**config.mk**
```make
export PLATFORM = ihp-sg13g2
export DESIGN_NAME = mem_access_stage_flat
export DESIGN_NICKNAME = d
export VERILOG_FILES = /design/src/rtl/pipe_pkg.sv /design/src/rtl/mem_access_stage_if.sv /design/src/rtl/load_align.sv /design/src/rtl/mem_access_stage.sv /design/src/flat_wrapper.sv
export SDC_FILE = /design/constraint.sdc
export NUM_CORES = 1
export LEC_CHECK = 0
export ABC_AREA = 1
export BUFFER_PORTS_ARGS = -buffer_cell sg13g2_buf_4
export CORE_ASPECT_RATIO = 0.5
export CORE_MARGIN = 24
export CORE_UTILIZATION = 55
export DETAILED_ROUTE_END_ITERATION = 7
export PLACE_DENSITY = 0.89
export SLEW_MARGIN = 20
export SYNTH_ARGS = -nofsm -noshare
export SYNTH_HDL_FRONTEND = slang
export SYNTH_SLANG_ARGS = --single-unit
```
**constraint.sdc**
```tcl
create_clock -name clk_i -period 4.15 [get_ports clk_i]
set_clock_uncertainty 0.2 [all_clocks]
set_input_delay 0.6225 -clock clk_i [delete_from_list [all_inputs] [get_ports clk_i]]
set_output_delay 0.6225 -clock clk_i [all_outputs]
set_load 0.01 [all_outputs]
```
**src/rtl/pipe_pkg.sv**
```systemverilog
// Shared pipeline definitions: funct3 access codes, MEM-stage state encoding, bus widths.
package pipe_pkg;
    localparam int XLEN = 32;
    localparam int BE_W = XLEN / 8;

    localparam logic [2:0] F3_LB  = 3'b000;
    localparam logic [2:0] F3_LH  = 3'b001;
    localparam logic [2:0] F3_LW  = 3'b010;
    localparam logic [2:0] F3_LBU = 3'b100;
    localparam logic [2:0] F3_LHU = 3'b101;
    localparam logic [2:0] F3_SB  = 3'b000;
    localparam logic [2:0] F3_SH  = 3'b001;
    localparam logic [2:0] F3_SW  = 3'b010;

    typedef enum logic [1:0] {
        MEM_IDLE = 2'd0,
        MEM_BUSY = 2'd1,
        MEM_DONE = 2'd2
    } mem_state_e;

    // Legal = known size code and the address naturally aligned for that size.
    function automatic logic access_legal(input logic [2:0] f3, input logic [1:0] a);
        logic ok;
        case (f3)
            F3_LB, F3_LBU: ok = 1'b1;
            F3_LH, F3_LHU: ok = ~a[0];
            F3_LW:         ok = (a == 2'b00);
            default:       ok = 1'b0;
        endcase
        return ok;
    endfunction
endpackage

```
**src/rtl/mem_access_stage_if.sv**
```systemverilog
// Data-memory req/ack bus between the MEM stage (master) and the data memory (slave).
interface mem_access_stage_if;
    import pipe_pkg::*;

    logic            mem_req_o;
    logic            mem_we_o;
    logic [XLEN-1:0] mem_addr_o;
    logic [XLEN-1:0] mem_wdata_o;
    logic [BE_W-1:0] mem_be_o;
    logic            mem_ack_i;
    logic [XLEN-1:0] mem_rdata_i;

    modport master (
        output mem_req_o, mem_we_o, mem_addr_o, mem_wdata_o, mem_be_o,
        input  mem_ack_i, mem_rdata_i
    );

    modport slave (
        input  mem_req_o, mem_we_o, mem_addr_o, mem_wdata_o, mem_be_o,
        output mem_ack_i, mem_rdata_i
    );
endinterface

```
**src/rtl/load_align.sv**
```systemverilog
// Selects the addressed byte/half from a read word and sign- or zero-extends it to 32 bits.
module load_align
    import pipe_pkg::*;
(
    input  logic [XLEN-1:0] rdata_i,
    input  logic [1:0]      addr_lo_i,
    input  logic [2:0]      funct3_i,
    output logic [XLEN-1:0] data_o
);
    logic [7:0]  byte_sel;
    logic [15:0] half_sel;

    always_comb begin
        byte_sel = rdata_i[{addr_lo_i, 3'b000} +: 8];
        half_sel = rdata_i[{addr_lo_i[1], 4'b0000} +: 16];
        case (funct3_i)
            F3_LB:   data_o = {{24{byte_sel[7]}}, byte_sel};
            F3_LBU:  data_o = {24'h0, byte_sel};
            F3_LH:   data_o = {{16{half_sel[15]}}, half_sel};
            F3_LHU:  data_o = {16'h0, half_sel};
            default: data_o = rdata_i;
        endcase
    end
endmodule

```
**src/rtl/mem_access_stage.sv**
```systemverilog
// MEM-stage data-memory controller: issues one req/ack access per load/store, stalling until done.
// Latency IDLE + BUSY(>=1) + DONE; aborts with bus_err_o after TIMEOUT BUSY cycles without ack.
module mem_access_stage
    import pipe_pkg::*;
#(
    parameter int TIMEOUT = 16
) (
    input  logic              clk_i,
    input  logic              rst_i,
    input  logic [XLEN-1:0]   ALUres_i,
    input  logic [XLEN-1:0]   RS2data_i,
    input  logic              MemRead_i,
    input  logic              MemWrite_i,
    input  logic [2:0]        funct3_i,
    output logic [XLEN-1:0]   Memdata_o,
    output logic              stall_o,
    output logic              addr_err_o,
    output logic              bus_err_o,
    mem_access_stage_if.master mem
);
    localparam int CNT_W = $clog2(TIMEOUT) + 1;
    localparam logic [CNT_W-1:0] CNT_LAST = CNT_W'(TIMEOUT - 1);

    mem_state_e      state_q;
    logic [CNT_W-1:0] cnt_q;
    logic [1:0]      alo_q;
    logic [2:0]      f3_q;
    logic [XLEN-1:0] memdata_q;
    logic            bus_err_q;
    logic            req_q;
    logic            we_q;
    logic [XLEN-1:0] addr_q;
    logic [XLEN-1:0] wdata_q;
    logic [BE_W-1:0] be_q;

    logic            access;
    logic            is_store;
    logic            legal;
    logic [BE_W-1:0] be_d;
    logic [XLEN-1:0] wdata_d;
    logic [XLEN-1:0] load_data;

    // Read wins when both strobes are set.
    assign access   = MemRead_i | MemWrite_i;
    assign is_store = MemWrite_i & ~MemRead_i;
    assign legal    = access_legal(funct3_i, ALUres_i[1:0]);

    always_comb begin
        be_d    = '1;
        wdata_d = '0;
        if (is_store) begin
            case (funct3_i[1:0])
                2'b00: begin
                    be_d    = 4'b0001 << ALUres_i[1:0];
                    wdata_d = {4{RS2data_i[7:0]}};
                end
                2'b01: begin
                    be_d    = ALUres_i[1] ? 4'b1100 : 4'b0011;
                    wdata_d = {2{RS2data_i[15:0]}};
                end
                default: wdata_d = RS2data_i;
            endcase
        end
    end

    load_align u_load_align (
        .rdata_i   (mem.mem_rdata_i),
        .addr_lo_i (alo_q),
        .funct3_i  (f3_q),
        .data_o    (load_data)
    );

    always_ff @(posedge clk_i) begin
        if (rst_i) begin
            state_q   <= MEM_IDLE;
            cnt_q     <= '0;
            alo_q     <= '0;
            f3_q      <= '0;
            memdata_q <= '0;
            bus_err_q <= 1'b0;
            req_q     <= 1'b0;
            we_q      <= 1'b0;
            addr_q    <= '0;
            wdata_q   <= '0;
            be_q      <= '0;
        end else begin
            case (state_q)
                MEM_IDLE: begin
                    if (access && !legal) begin
                        memdata_q <= '0;
                    end else if (access) begin
                        req_q   <= 1'b1;
                        we_q    <= is_store;
                        addr_q  <= {ALUres_i[XLEN-1:2], 2'b00};
                        wdata_q <= wdata_d;
                        be_q    <= be_d;
                        alo_q   <= ALUres_i[1:0];
                        f3_q    <= funct3_i;
                        cnt_q   <= '0;
                        state_q <= MEM_BUSY;
                    end
                end
                MEM_BUSY: begin
                    // An ack arriving on the timeout edge still completes normally.
                    if (mem.mem_ack_i) begin
                        req_q     <= 1'b0;
                        memdata_q <= we_q ? '0 : load_data;
                        state_q   <= MEM_DONE;
                    end else if (cnt_q == CNT_LAST) begin
                        req_q     <= 1'b0;
                        bus_err_q <= 1'b1;
                        memdata_q <= '0;
                        state_q   <= MEM_DONE;
                    end else begin
                        cnt_q <= cnt_q + CNT_W'(1);
                    end
                end
                MEM_DONE: begin
                    bus_err_q <= 1'b0;
                    state_q   <= MEM_IDLE;
                end
                default: state_q <= MEM_IDLE;
            endcase
        end
    end

    assign stall_o    = (state_q == MEM_BUSY) || ((state_q == MEM_IDLE) && access && legal);
    assign addr_err_o = (state_q == MEM_IDLE) && access && !legal;
    assign Memdata_o  = memdata_q;
    assign bus_err_o  = bus_err_q;

    assign mem.mem_req_o   = req_q;
    assign mem.mem_we_o    = we_q;
    assign mem.mem_addr_o  = addr_q;
    assign mem.mem_wdata_o = wdata_q;
    assign mem.mem_be_o    = be_q;
endmodule

```
**src/flat_wrapper.sv**
```systemverilog
// flat-port wrapper written by rule: the top's interface ports become plain ports
module mem_access_stage_flat import pipe_pkg::*;
#(
    parameter int TIMEOUT = 16
)
  (clk_i, rst_i, ALUres_i, RS2data_i, MemRead_i, MemWrite_i, funct3_i, Memdata_o, stall_o, addr_err_o, bus_err_o, mem_mem_req_o, mem_mem_we_o, mem_mem_addr_o, mem_mem_wdata_o, mem_mem_be_o, mem_mem_ack_i, mem_mem_rdata_i);
  mem_access_stage_if mem_i ();
  input  logic clk_i;
  input  logic rst_i;
  input  logic [XLEN-1:0] ALUres_i;
  input  logic [XLEN-1:0] RS2data_i;
  input  logic MemRead_i;
  input  logic MemWrite_i;
  input  logic [2:0] funct3_i;
  output logic [XLEN-1:0] Memdata_o;
  output logic stall_o;
  output logic addr_err_o;
  output logic bus_err_o;
  output wire logic [$bits(mem_i.mem_req_o)-1:0] mem_mem_req_o;
  output wire logic [$bits(mem_i.mem_we_o)-1:0] mem_mem_we_o;
  output wire logic [$bits(mem_i.mem_addr_o)-1:0] mem_mem_addr_o;
  output wire logic [$bits(mem_i.mem_wdata_o)-1:0] mem_mem_wdata_o;
  output wire logic [$bits(mem_i.mem_be_o)-1:0] mem_mem_be_o;
  input wire logic [$bits(mem_i.mem_ack_i)-1:0] mem_mem_ack_i;
  input wire logic [$bits(mem_i.mem_rdata_i)-1:0] mem_mem_rdata_i;
  assign mem_mem_req_o = mem_i.mem_req_o;
  assign mem_mem_we_o = mem_i.mem_we_o;
  assign mem_mem_addr_o = mem_i.mem_addr_o;
  assign mem_mem_wdata_o = mem_i.mem_wdata_o;
  assign mem_mem_be_o = mem_i.mem_be_o;
  assign mem_i.mem_ack_i = mem_mem_ack_i;
  assign mem_i.mem_rdata_i = mem_mem_rdata_i;
  mem_access_stage #(.TIMEOUT(TIMEOUT)) u_core (.clk_i(clk_i), .rst_i(rst_i), .ALUres_i(ALUres_i), .RS2data_i(RS2data_i), .MemRead_i(MemRead_i), .MemWrite_i(MemWrite_i), .funct3_i(funct3_i), .Memdata_o(Memdata_o), .stall_o(stall_o), .addr_err_o(addr_err_o), .bus_err_o(bus_err_o), .mem(mem_i));
endmodule
```
Word level (Yosys, flattened, before mapping). Cells that the tools add are included.

Flip-flop bits (word level): 113. Latch bits: 0. RAM bits: 0. Memory bits (read-only): 0. Memories kept: 0.

Add/subtract/negate cells: 1. $mul: 0. Div/mod/pow operators: 0. $lt $le $gt $ge: 0. Equal/unequal tests: 18. Shift operators: 3. Mux-type cells: 30. Bitwise logic cells: 5. Reductions and logical operators: 21.

Operators by type and width (number): $mux 32 (5); $pmux 32 s2 (2); $pmux 32 s4 (1); $shiftx 32x6->16 (1); $shiftx 32x6->8 (1); $mux 5 (4); $eq 3x3->1 const B (4); $reduce_and 3->1 (4); $pmux 5 s2 (1); $mux 2 (4); $mux 4 (2); $pmux 4 s2 (1); $eq 3x1->1 const B (2); $logic_not 2->1 (3); $logic_not 3->1 (2); $mux 1 (6); $ne 2x1->1 const B (3); $ne 2x2->1 const B (3); $add 5x1->5 const B (1); $eq 5x4->1 const B (1); $reduce_and 5->1 (1); $eq 2x1->1 const B (2); $logic_and 1x1->1 (4); $pmux 1 s2 (2); other kinds (14) (18).

Depth between registers and ports, before layout. Gate-level depths: netlist (run 1).

Depth after elaboration: 7. Mapped depth: 10. Gate-level depth less buffers: 9.

Modules after synthesis. From an unflattened synthesis (run 1), not the netlist that was laid out.

Cells, all modules: 738. Area, all modules: 11905.9 um^2.

Modules (own cells, without submodules): mem_access_stage (instances 1, cells an instance 606, area each 10701.1 um^2, sequential area each 5535.7 um^2); load_align (instances 1, cells an instance 132, area each 1204.8 um^2, sequential area each 0.0 um^2).

Worst setup path before layout (run 1). No wires, ideal clock.

Path type: input to output. Start point: input port funct3_i[0]. End point: output port stall_o. Data arrival time: 1.341 ns. Data required time: 3.327 ns. Setup slack: 1.986 ns. Cell stages on the path: 9. Buffers on the path: 4. Cells stage by stage: buf_8 inv_1 o21ai_1 nand2_1 nand3_1 buf_4 buf_8 buf_2 nand2_1.

Word-level cells in the longest chain between the ends: 5. Elaborated cells between the ends (all ways): 10. Classes of those cells: eq/ne (4); mux (1); reduce/logical (5).

Ends and longest elaborated chain: from (decl) (RTL line flat_wrapper.sv:14) `input logic [2:0] funct3_i;`; $eq 3x1->1 (tied with other cells) (RTL line pipe_pkg.sv:24) `case (f3)`; $reduce_or 2->1 (RTL line pipe_pkg.sv:24); $pmux 1 s3 * (RTL line pipe_pkg.sv:24); $logic_and 1x1->1 * (RTL line mem_access_stage.sv:127) `assign stall_o = (state_q == MEM_BUSY) || ((state_q == MEM_IDLE) && access && legal);`; $logic_or 1x1->1 * (RTL line mem_access_stage.sv:127); to (decl) (RTL line flat_wrapper.sv:16) `output logic stall_o;`.

Mark *: on every way between the ends. The rest lies on a longest branch, timed or not.

Worst setup path after layout (run 1). Same ends and word-level chain as after synthesis.

==> impl_metrics.tcl, run 1 <==
set metrics [dict create \
    place_congestion 0.588 \
    max_stage_delay_ps 170 \
    p_per_area_nw_per_um2 219 \
    final_cell_mix "206 x buf_4, 190 x nand2_1, 125 x a21oi_1, 113 x dfrbpq_1, 113 x tiehi" \
    grt_pass1_vias 6470 \
    ant_nets 0 \
    grt-ovfl-total 0 \
    cp.arrival_ps 1500 \
    root_buffer "buf_8" \
    htreeDepth 5 \
    ys.flop_type "dfrbpq_1" \
    post-route-period-util 0.559 \
    failed_checks "max-fanout violations" \
    synth_top_cell_area_share 0.512 \
    finalSetupViolCount 0 \
    yosys_warnings 1 \
    clock_latency_ps 360 \
    seq_area_frac_synth 0.512 \
    start_util 0.577 \
    drc_errors 0 \
    vdd_drop_max_v 0.00454 \
    grt_usage 0.117 \
    cts_made_buffers 49 \
    yosys_register_bits 113 \
    yosysTopAreaCell "dfrbpq_1" \
    rows 25 \
    drv_cap 0 \
    grt_pass1_wl_mm 48.6 \
    dieArea_um2 36300 \
    worst_slew_pin_slew_ps 384 \
    final_core_util 0.863 \
    grt_max_degree 17 \
    cp_max_fo 8 \
    cpMaxStageDelayCell "buf_1" \
    synth_cells 737 \
    die_y_um 147 \
    wl_mm 32.4 \
    layout_commonest_cell "buf_4" \
    nWellTaps 0 \
    n_antenna_cell 0 \
    synth.avg_cell_area_um2 14.7 \
    drt-initial-drc-count 658 \
    fmaxAchievable_mhz 431 \
    hold_viol 0 \
    status "finished with violations" \
    synth.area.top_cells "dfrbpq_1 51%, nand2_1 13%, a21oi_1 10%" \
    slew_viol_final 0 \
    io_pins 209 \
    clk_pin_slew_ps 20 \
    dr.pass1.iters 5 \
    slew_headroom 0.847 \
    viasPerCell 5.74 \
    drive_gt1_frac 0.257 \
    holdBufCountCts 0 \
    cts_setup_buffers 0 \
    tritoncts "done" \
    synth_area_um2 10800 \
    fin_crit_ps 2320 \
    core_area_um2 18700 \
    clockBufferDepth 3 \
    power.leakage_nw 319 \
    ys_types 25 \
    nets 1227 \
    numPortBuffers 206 \
    die_x_um 246 \
    rsz0062_at_grt "false" \
    fanout_violations 1 \
    fillers 616 \
    critPathKind "input pin to output pin" \
    worstSetupEndpointType "output pin" \
    wl_per_cell_um 28.5 \
    worstPathRequired_ps 3330 \
    num_vias 6526 \
    ff2ff_setup_slack_ps 2200 \
    clkSinkCount 113 \
    setup.worst_path.start_class "input pin" \
    area_delta_synth_final_pct 49.5 \
    cts_resized 0 \
    dpl.hpwl_mm 24.5 \
    antenna_found_initial 0 \
    cp_cell_sequence "buf_4, inv_1, o21ai_1, nand2_1, nand3_1, buf_1, nand2_1, buf_4" \
    hold_path.class "flop to flop" \
    setup_tns_ps 0 \
]
[power breakdown]
group          internal [W]  total (W)  switching [W]
sequential          0.00154    0.00157      0.0000225
clock               0.00115    0.00161       0.000462
combinational      0.000160   0.000362       0.000202
total               0.00285    0.00354       0.000687
[logic make-up after synthesis]
kind of cell           Yosys count  synth area share
other                            2           0.00134
buffers and inverters          113            0.0798
DFF                            113             0.512
and+or+nand+nor                311             0.237
AOI/OAI and AO/OA              198             0.170
[final timing paths]
kind,cells past startpoint,start,end
worst max-delay path,8,funct3_i[0],stall_o
worst min-delay path,2,u_core.cnt_q[4],u_core.cnt_q[4]
worst max register to register,11,u_core.cnt_q[0],u_core.Memdata_o[20]
worst min register to register,2,u_core.cnt_q[4],u_core.cnt_q[4]
[cell usage after synthesis, types with 13 or more instances]
master and count:
o21ai_1 56, nand3_1 36, nor2_1 18, inv_1 61, nand2b_2 13, a22oi_1 14, nand2_1 190, nand2_2 19
nor2b_1 15, buf_1 27, a21oi_1 125, dfrbpq_1 113
[stage by stage]
stage | cell area (um^2) | setup slack, ps | hold WS (ps) | power (W) | cells
after floorplan | 11600 | 1990 | 54.0 | 0.00176 | 850
after global placement | 14600 | 1770 | 66.3 | 0.00191 | 1072
after detailed placement | 14600 | 1640 | 73.0 | 0.00192 | 1072
after CTS | 16200 | 1850 | 79.7 | 0.00354 | 1136
after global routing | 16200 | 1750 | 106 | 0.00365 | 1136
final | 16200 | 1830 | 77.7 | 0.00354 | 1136
[per-layer routing]
layer | wire length (um) | global-route usage
Metal5 | 69 | 0
Metal2 | 17300 | 0.316
Metal3 | 12700 | 0.162
Metal4 | 2320 | 0.0108
[area by class of cell]
class | instances | area, um^2 | area share
Clock buffer | 49 | 1500 | 0.0930
Inverter | 62 | 339 | 0.0210
Timing Repair Buffer | 273 | 3480 | 0.215
Sequential cell | 113 | 5540 | 0.342
Clock inverter | 15 | 81.6 | 0.00505
Multi-Input combinational cell | 509 | 4400 | 0.272
Tie cell | 115 | 835 | 0.0516
[flip-flops by register name, summed over array words and instances (netlist names)]
register / cells
u_core.f3_q: 3
u_core.state_q: 2
u_core.mem.mem_we_o: 1
u_core.bus_err_o: 1
u_core.alo_q: 2
u_core.Memdata_o: 32
u_core.mem.mem_wdata_o: 32
u_core.mem.mem_be_o: 4
u_core.mem.mem_addr_o: 30
u_core.cnt_q: 5
u_core.mem.mem_req_o: 1
[critical path, delay by kind of cell]
kind / cells / cell delay [ps]
AO/OA/AOI/OAI: 1 / 160
buffers and inverters: 4 / 460
AND/OR/NAND/NOR: 3 / 260
No activity file was read; power rests on OpenSTA's default activity.
==> inputs of run 2 (changes only) <==
--- a/config.mk
+++ b/config.mk
@@ -9,9 +9,9 @@
 export BUFFER_PORTS_ARGS = -buffer_cell sg13g2_buf_4
 export CORE_ASPECT_RATIO = 0.5
 export CORE_MARGIN = 24
-export CORE_UTILIZATION = 55
+export CORE_UTILIZATION = 47
 export DETAILED_ROUTE_END_ITERATION = 7
-export PLACE_DENSITY = 0.89
+export PLACE_DENSITY = 0.81
 export SLEW_MARGIN = 20
 export SYNTH_ARGS = -nofsm -noshare
 export SYNTH_HDL_FRONTEND = slang
==> constraint.sdc (replaced) <==
create_clock -name clk_i -period 1.9 [get_ports clk_i]
set_clock_uncertainty 0.2 [all_clocks]
set_input_delay 0.285 -clock clk_i [delete_from_list [all_inputs] [get_ports clk_i]]
set_output_delay 0.285 -clock clk_i [all_outputs]
set_load 0.01 [all_outputs]
==> impl_metrics.tcl, run 2 (synthesis results as in run 1) <==
set metrics [dict create \
    grt_pass1_vias 6609 \
    grt-ovfl-total 0 \
    cp.arrival_ps 1270 \
    setup_tns_ps 0 \
    reg2reg_depth 9 \
    slew_headroom 0.830 \
    max_stage_delay_ps 190 \
    fanout_violations 1 \
    hold_path.class "input pin to flop" \
    nets 1285 \
    hold_viol 0 \
    num_vias 6539 \
    tritoncts "done" \
    cpMaxStageDelayCell "dfrbpq_1" \
    cts_made_buffers 49 \
    cts_resized 0 \
    htreeDepth 5 \
    fin_crit_ps 1760 \
    grt_max_degree 17 \
    clk_pin_slew_ps 20 \
    ff2ff_setup_slack_ps 240 \
    nWellTaps 0 \
    grt_pass1_wl_mm 48.4 \
    hold-path-cell-count 4 \
    numPortBuffers 206 \
    drt-initial-drc-count 572 \
    grt_usage 0.104 \
    place_congestion 0.553 \
    post-route-period-util 0.925 \
    worstSetupEndpointType "output pin" \
    die_x_um 263 \
    wl_mm 32.4 \
    clkSinkCount 113 \
    hold_end "u_core.mem.mem_wdata_o[10]" \
    cp_cell_sequence "nor2_1, nand3_1, buf_2, buf_1, nand2_1, buf_4" \
    status "finished with violations" \
    fmaxAchievable_mhz 569 \
    wl_per_cell_um 27.1 \
    n_antenna_cell 0 \
    reg2reg_to "u_core.Memdata_o[17]" \
    die_y_um 155 \
    worstPathRequired_ps 1410 \
    viasPerCell 5.48 \
    finalSetupViolCount 0 \
    p_per_area_nw_per_um2 458 \
    dpl.hpwl_mm 24.3 \
    final_cell_area_um2 17100 \
    critPathKind "flop to output pin" \
    area_delta_synth_final_pct 57.7 \
    failed_checks "max-fanout violations" \
    start_util 0.495 \
    dieArea_um2 40800 \
    power.leakage_nw 461 \
    worst_slew_pin_slew_ps 427 \
    io_pins 209 \
    antenna_found_initial 0 \
    drc_errors 0 \
    worstHoldStart "RS2data_i[10]" \
    clockBufferDepth 3 \
    drv_cap 0 \
    setup.worst_path.start_class "flop" \
    vdd_drop_max_v 0.00934 \
    cp_max_fo 7 \
    holdWs_ps 15.6 \
    root_buffer "buf_8" \
    slew_viol_final 0 \
    rows 27 \
    timing.rr.start "u_core.cnt_q[0]" \
    ant_nets 0 \
    rsz0062_at_grt "false" \
    layout_commonest_cell "buf_4" \
    core_area_um2 21800 \
    drive_gt1_frac 0.253 \
    final_cell_mix "206 x buf_4, 190 x nand2_1, 125 x a21oi_1, 113 x dfrbpq_1, 113 x tiehi" \
    clock_latency_ps 360 \
    place_area_um2 14700 \
    dr.pass1.iters 5 \
]
==> run 2: layout make-up <==
class | instances | area (um^2)
Sequential cell | 113 | 5540
Clock inverter | 15 | 81.6
Inverter | 62 | 339
Multi-Input combinational cell | 509 | 4400
Fill cell | 899 | 4790
Timing Repair Buffer | 331 | 4360
Tie cell | 115 | 835
Clock buffer | 49 | 1500
==> run 2: report_power, final <==
group | internal, W | total [W] | switching [W]
sequential | 0.00337 | 0.00342 | 0.0000485
clock | 0.00251 | 0.00352 | 0.00101
combinational | 0.000411 | 0.000861 | 0.000450
==> run 2: worst max-delay path, delay by kind of cell (launching register included) <==
kind	cells	cell delay, ps
buffers and inverters	3	390
and+or+nand+nor	3	340
DFF	1	190
==> run 2: repair_timing <==
item | in CTS | in global routing
hold buffers | 47 | 0
setup buffers | 0 | 0
hold endpoints to repair | 49 | 0
==> run 2: how the worst max path moves through the flow <==
stage | cells past startpoint | startpoint | endpoint | slack (ps)
3_3_place_gp | 11 | funct3_i[0] | u_core.alo_q[1] | 240
2_1_floorplan | 9 | funct3_i[0] | stall_o | 410
5_1_grt | 6 | u_core.state_q[1] | stall_o | 30
3_5_place_dp | 11 | funct3_i[0] | u_core.mem.mem_wdata_o[4] | 110
4_1_cts | 6 | u_core.state_q[1] | stall_o | 130
6_report | 6 | u_core.state_q[1] | stall_o | 140
==> run 2: per-layer routing <==
| metal | vias to the layer above | global-route usage | part of all wire | wire length, um |
|---|---|---|---|---|
| Metal4 | 2 | 0.00583 | 0.049 | 1590 |
| Metal3 | 223 | 0.141 | 0.38 | 12100 |
| Metal5 | - | 0 | 0.000062 | 2 |
| Metal2 | 3022 | 0.289 | 0.58 | 18600 |
| Metal1 | 3292 | - | - | - |
==> run 2: metrics by stage <==
step,worst slack [ps],util,power (W),std cells
after floorplan,411,-,0.00383,850
after global placement,244,0.673,0.00419,1082
after detailed placement,112,0.673,0.00421,1083
after CTS,127,0.781,0.00778,1194
after global routing,33.6,0.781,0.00806,1194
final,142,0.781,0.00781,1194
==> inputs of run 3 (changes only) <==
--- a/config.mk
+++ b/config.mk
@@ -5,14 +5,15 @@
 export SDC_FILE = /design/constraint.sdc
 export NUM_CORES = 1
 export LEC_CHECK = 0
-export ABC_AREA = 1
+export ABC_AREA = 0
 export BUFFER_PORTS_ARGS = -buffer_cell sg13g2_buf_4
 export CORE_ASPECT_RATIO = 0.5
 export CORE_MARGIN = 24
-export CORE_UTILIZATION = 47
+export CORE_UTILIZATION = 49
 export DETAILED_ROUTE_END_ITERATION = 7
-export PLACE_DENSITY = 0.81
+export PLACE_DENSITY = 0.82
 export SLEW_MARGIN = 20
 export SYNTH_ARGS = -nofsm -noshare
 export SYNTH_HDL_FRONTEND = slang
+export SYNTH_HIERARCHICAL = 1
 export SYNTH_SLANG_ARGS = --single-unit
==> impl_metrics.tcl, run 3 <==
set metrics [dict create \
    num_vias 7053 \
    area_delta_synth_final_pct 49.8 \
    numPortBuffers 206 \
    slew_viol_final 0 \
    n_antenna_cell 0 \
    reg2reg_to "u_core/mem.mem_wdata_o[21]" \
    clk_pin_slew_ps 20 \
    layout_commonest_cell "buf_4" \
    cts_made_buffers 49 \
    p_total_w 0.00780 \
    status "finished with violations" \
    synth.avg_cell_area_um2 15.5 \
    pwr-share-seq 0.436 \
    multiInputGateArea_um2 5630 \
    post-route-period-util 0.948 \
    die_x_um 271 \
    cp_max_fo 8 \
    synth_cells 789 \
    root_buffer "buf_8" \
    vdd_drop_max_v 0.00693 \
    fin_ws_ps 99.6 \
    wl_metal2_mm 20.0 \
    final_core_util 0.774 \
    io_pins 209 \
    antenna_found_initial 0 \
    nets 1335 \
    fmaxAchievable_mhz 555 \
    viasPerCell 5.67 \
    fillers 982 \
    finalSetupViolCount 0 \
    ys_types 32 \
    setup_tns_ps 0 \
    synth_area_um2 12200 \
    cp.arrival_ps 1320 \
    yosysMostFrequentCell "dfrbpq_1" \
    yosysTopAreaCell "dfrbpq_1" \
    setup.worst_path.start_class "flop" \
    wl_per_cell_um 26.6 \
    ys.flop_type "dfrbpq_1" \
    hold-path-cell-count 4 \
    max_stage_delay_ps 220 \
    fin_crit_ps 1800 \
    dr_wl_metal3_mm 11.4 \
    worstSetupEndpointType "output pin" \
    rsz0062_at_grt "false" \
    synth_top_cell_area_share 0.454 \
    failed_checks "max-fanout violations" \
    synth.area.top_cells "dfrbpq_1 45%, mux2_1 7.3%, nand2b_1 6.2%" \
    reg2reg_depth 9 \
    hold_path.class "input pin to flop" \
    dpl.hpwl_mm 25.8 \
    grt_pass1_wl_mm 50.6 \
    crit_start "u_core/state_q[1]" \
    pwr-share-clk 0.450 \
    slew_headroom 0.806 \
    die_y_um 160 \
    path_common_cell "buf_4" \
    place_congestion 0.529 \
    p_switching_w 0.00146 \
    ff2ff_setup_slack_ps 220 \
    worstHoldStart "RS2data_i[31]" \
    drc_errors 0 \
    grt_pass1_vias 6985 \
    htreeDepth 5 \
    final_cell_area_um2 18300 \
    ant_nets 0 \
    final_cell_mix "209 x buf_4, 113 x tiehi, 112 x dfrbpq_1, 96 x nand2_1, 94 x buf_1" \
    cpMaxStageDelayCell "dfrbpq_2" \
    grt_max_degree 17 \
    critPathKind "flop to output pin" \
    place_ws_ps 63.7 \
    yosys-top-cells-count "113 x dfrbpq_1, 96 x nand2_1, 83 x nand2b_1, 79 x a21oi_1, 60 x o21ai_1" \
    wl_metal4_mm 1.72 \
    switching_share 0.188 \
    worst_slew_pin_slew_ps 486 \
    seq_area_um2 5540 \
    p_per_area_nw_per_um2 426 \
    tritoncts "done" \
    fanout_violations 1 \
    core_area_um2 23600 \
    worstPathRequired_ps 1410 \
    yosys_warnings 5 \
    drive_gt1_frac 0.217 \
    drt-initial-drc-count 593 \
    start_util 0.517 \
    grt_usage 0.100 \
    nWellTaps 0 \
    dr.pass1.iters 4 \
    drv_cap 0 \
    rows 28 \
    grt-ovfl-total 0 \
    clock_latency_ps 360 \
    comb_power_share 0.114 \
    hold_viol 0 \
    wl_mm 33.1 \
    clkSinkCount 113 \
    seq_area_frac_synth 0.454 \
    hold_end "u_core/mem.mem_wdata_o[31]" \
    power.leakage_nw 500 \
    yosys_register_bits 113 \
    place_area_um2 15900 \
    timing.rr.start "u_core/state_q[1]" \
    internal-power_w 0.00633 \
    dieArea_um2 43300 \
    clockBufferDepth 3 \
    cp_cell_sequence "or2_2, a221oi_1, buf_4, inv_1, nand2_1, buf_4" \
]
run 3: cell types whose count changed after synthesis, moves of 19 or more:
cell | previous run | this run
nand2_1 | 190 | 96
mux2_1 | 0 | 49
nand2_2 | 19 | 0
inv_1 | 61 | 35
nand2b_1 | 6 | 83
and2_1 | 1 | 35
a21oi_1 | 125 | 79
a22oi_1 | 14 | 35
run 3: power by group through the flow:
stage	combinational (W)	clock, W	sequential [W]
4_1_cts	0.000871	0.00352	0.00340
3_5_place_dp	0.000808	0	0.00342
2_1_floorplan	0.000472	0	0.00342
5_1_grt	0.000964	0.00368	0.00340
6_report	0.000888	0.00351	0.00340
3_3_place_gp	0.000790	0	0.00342
run 3: logic make-up after synthesis:
group / count (synthesis) / synth area share
compound gates: 193 / 0.155
buf+inv: 110 / 0.0839
flops: 113 / 0.454
mux: 51 / 0.0791
other cells: 2 / 0.00119
simple gates: 320 / 0.227
run 3: repair_timing:
action,in CTS,in global routing
setup buffers,0,3
resized for setup,0,3
hold endpoints to repair,45,0
endpoints found under the setup margin,0,1
hold buffers,44,0
run 3: worst max path at each step:
stage	end	cells past startpoint
after global routing	stall_o	6
after floorplan	stall_o	8
after detailed placement	u_core/mem.mem_wdata_o[21]	9
after global placement	u_core/mem.mem_addr_o[21]	8
after CTS	stall_o	6
final	stall_o	6
run 3: per-stage QoR:
stage	std cells	hold WS, ps
after CTS	1241	3.08
after detailed placement	1133	99.7
after floorplan	902	64.1
after global placement	1131	92.2
final	1244	33.5
after global routing	1244	17.0
run 3: final cells by class:
cell class / instances / share of cell area
flip-flops and latches: 113 / 0.303
multi-input cells: 564 / 0.308
clock buffers: 49 / 0.0823
clock inverters: 15 / 0.00447
repair buffers: 352 / 0.246
inverters: 36 / 0.0108
tie cells: 115 / 0.0456
run 3: worst max-delay path, delay by kind of cell, from the launching register on:
family                 cells  cell delay, ps
buffers and inverters      3             340
and+or+nand+nor            2             250
DFF                        1             220
AOI/OAI and AO/OA          1             150
run 3: metal layers:
layer   GRT usage  part of all wire
Metal2      0.286              0.60
Metal3      0.126              0.34
Metal4    0.00595             0.052
Metal5          0           0.00048
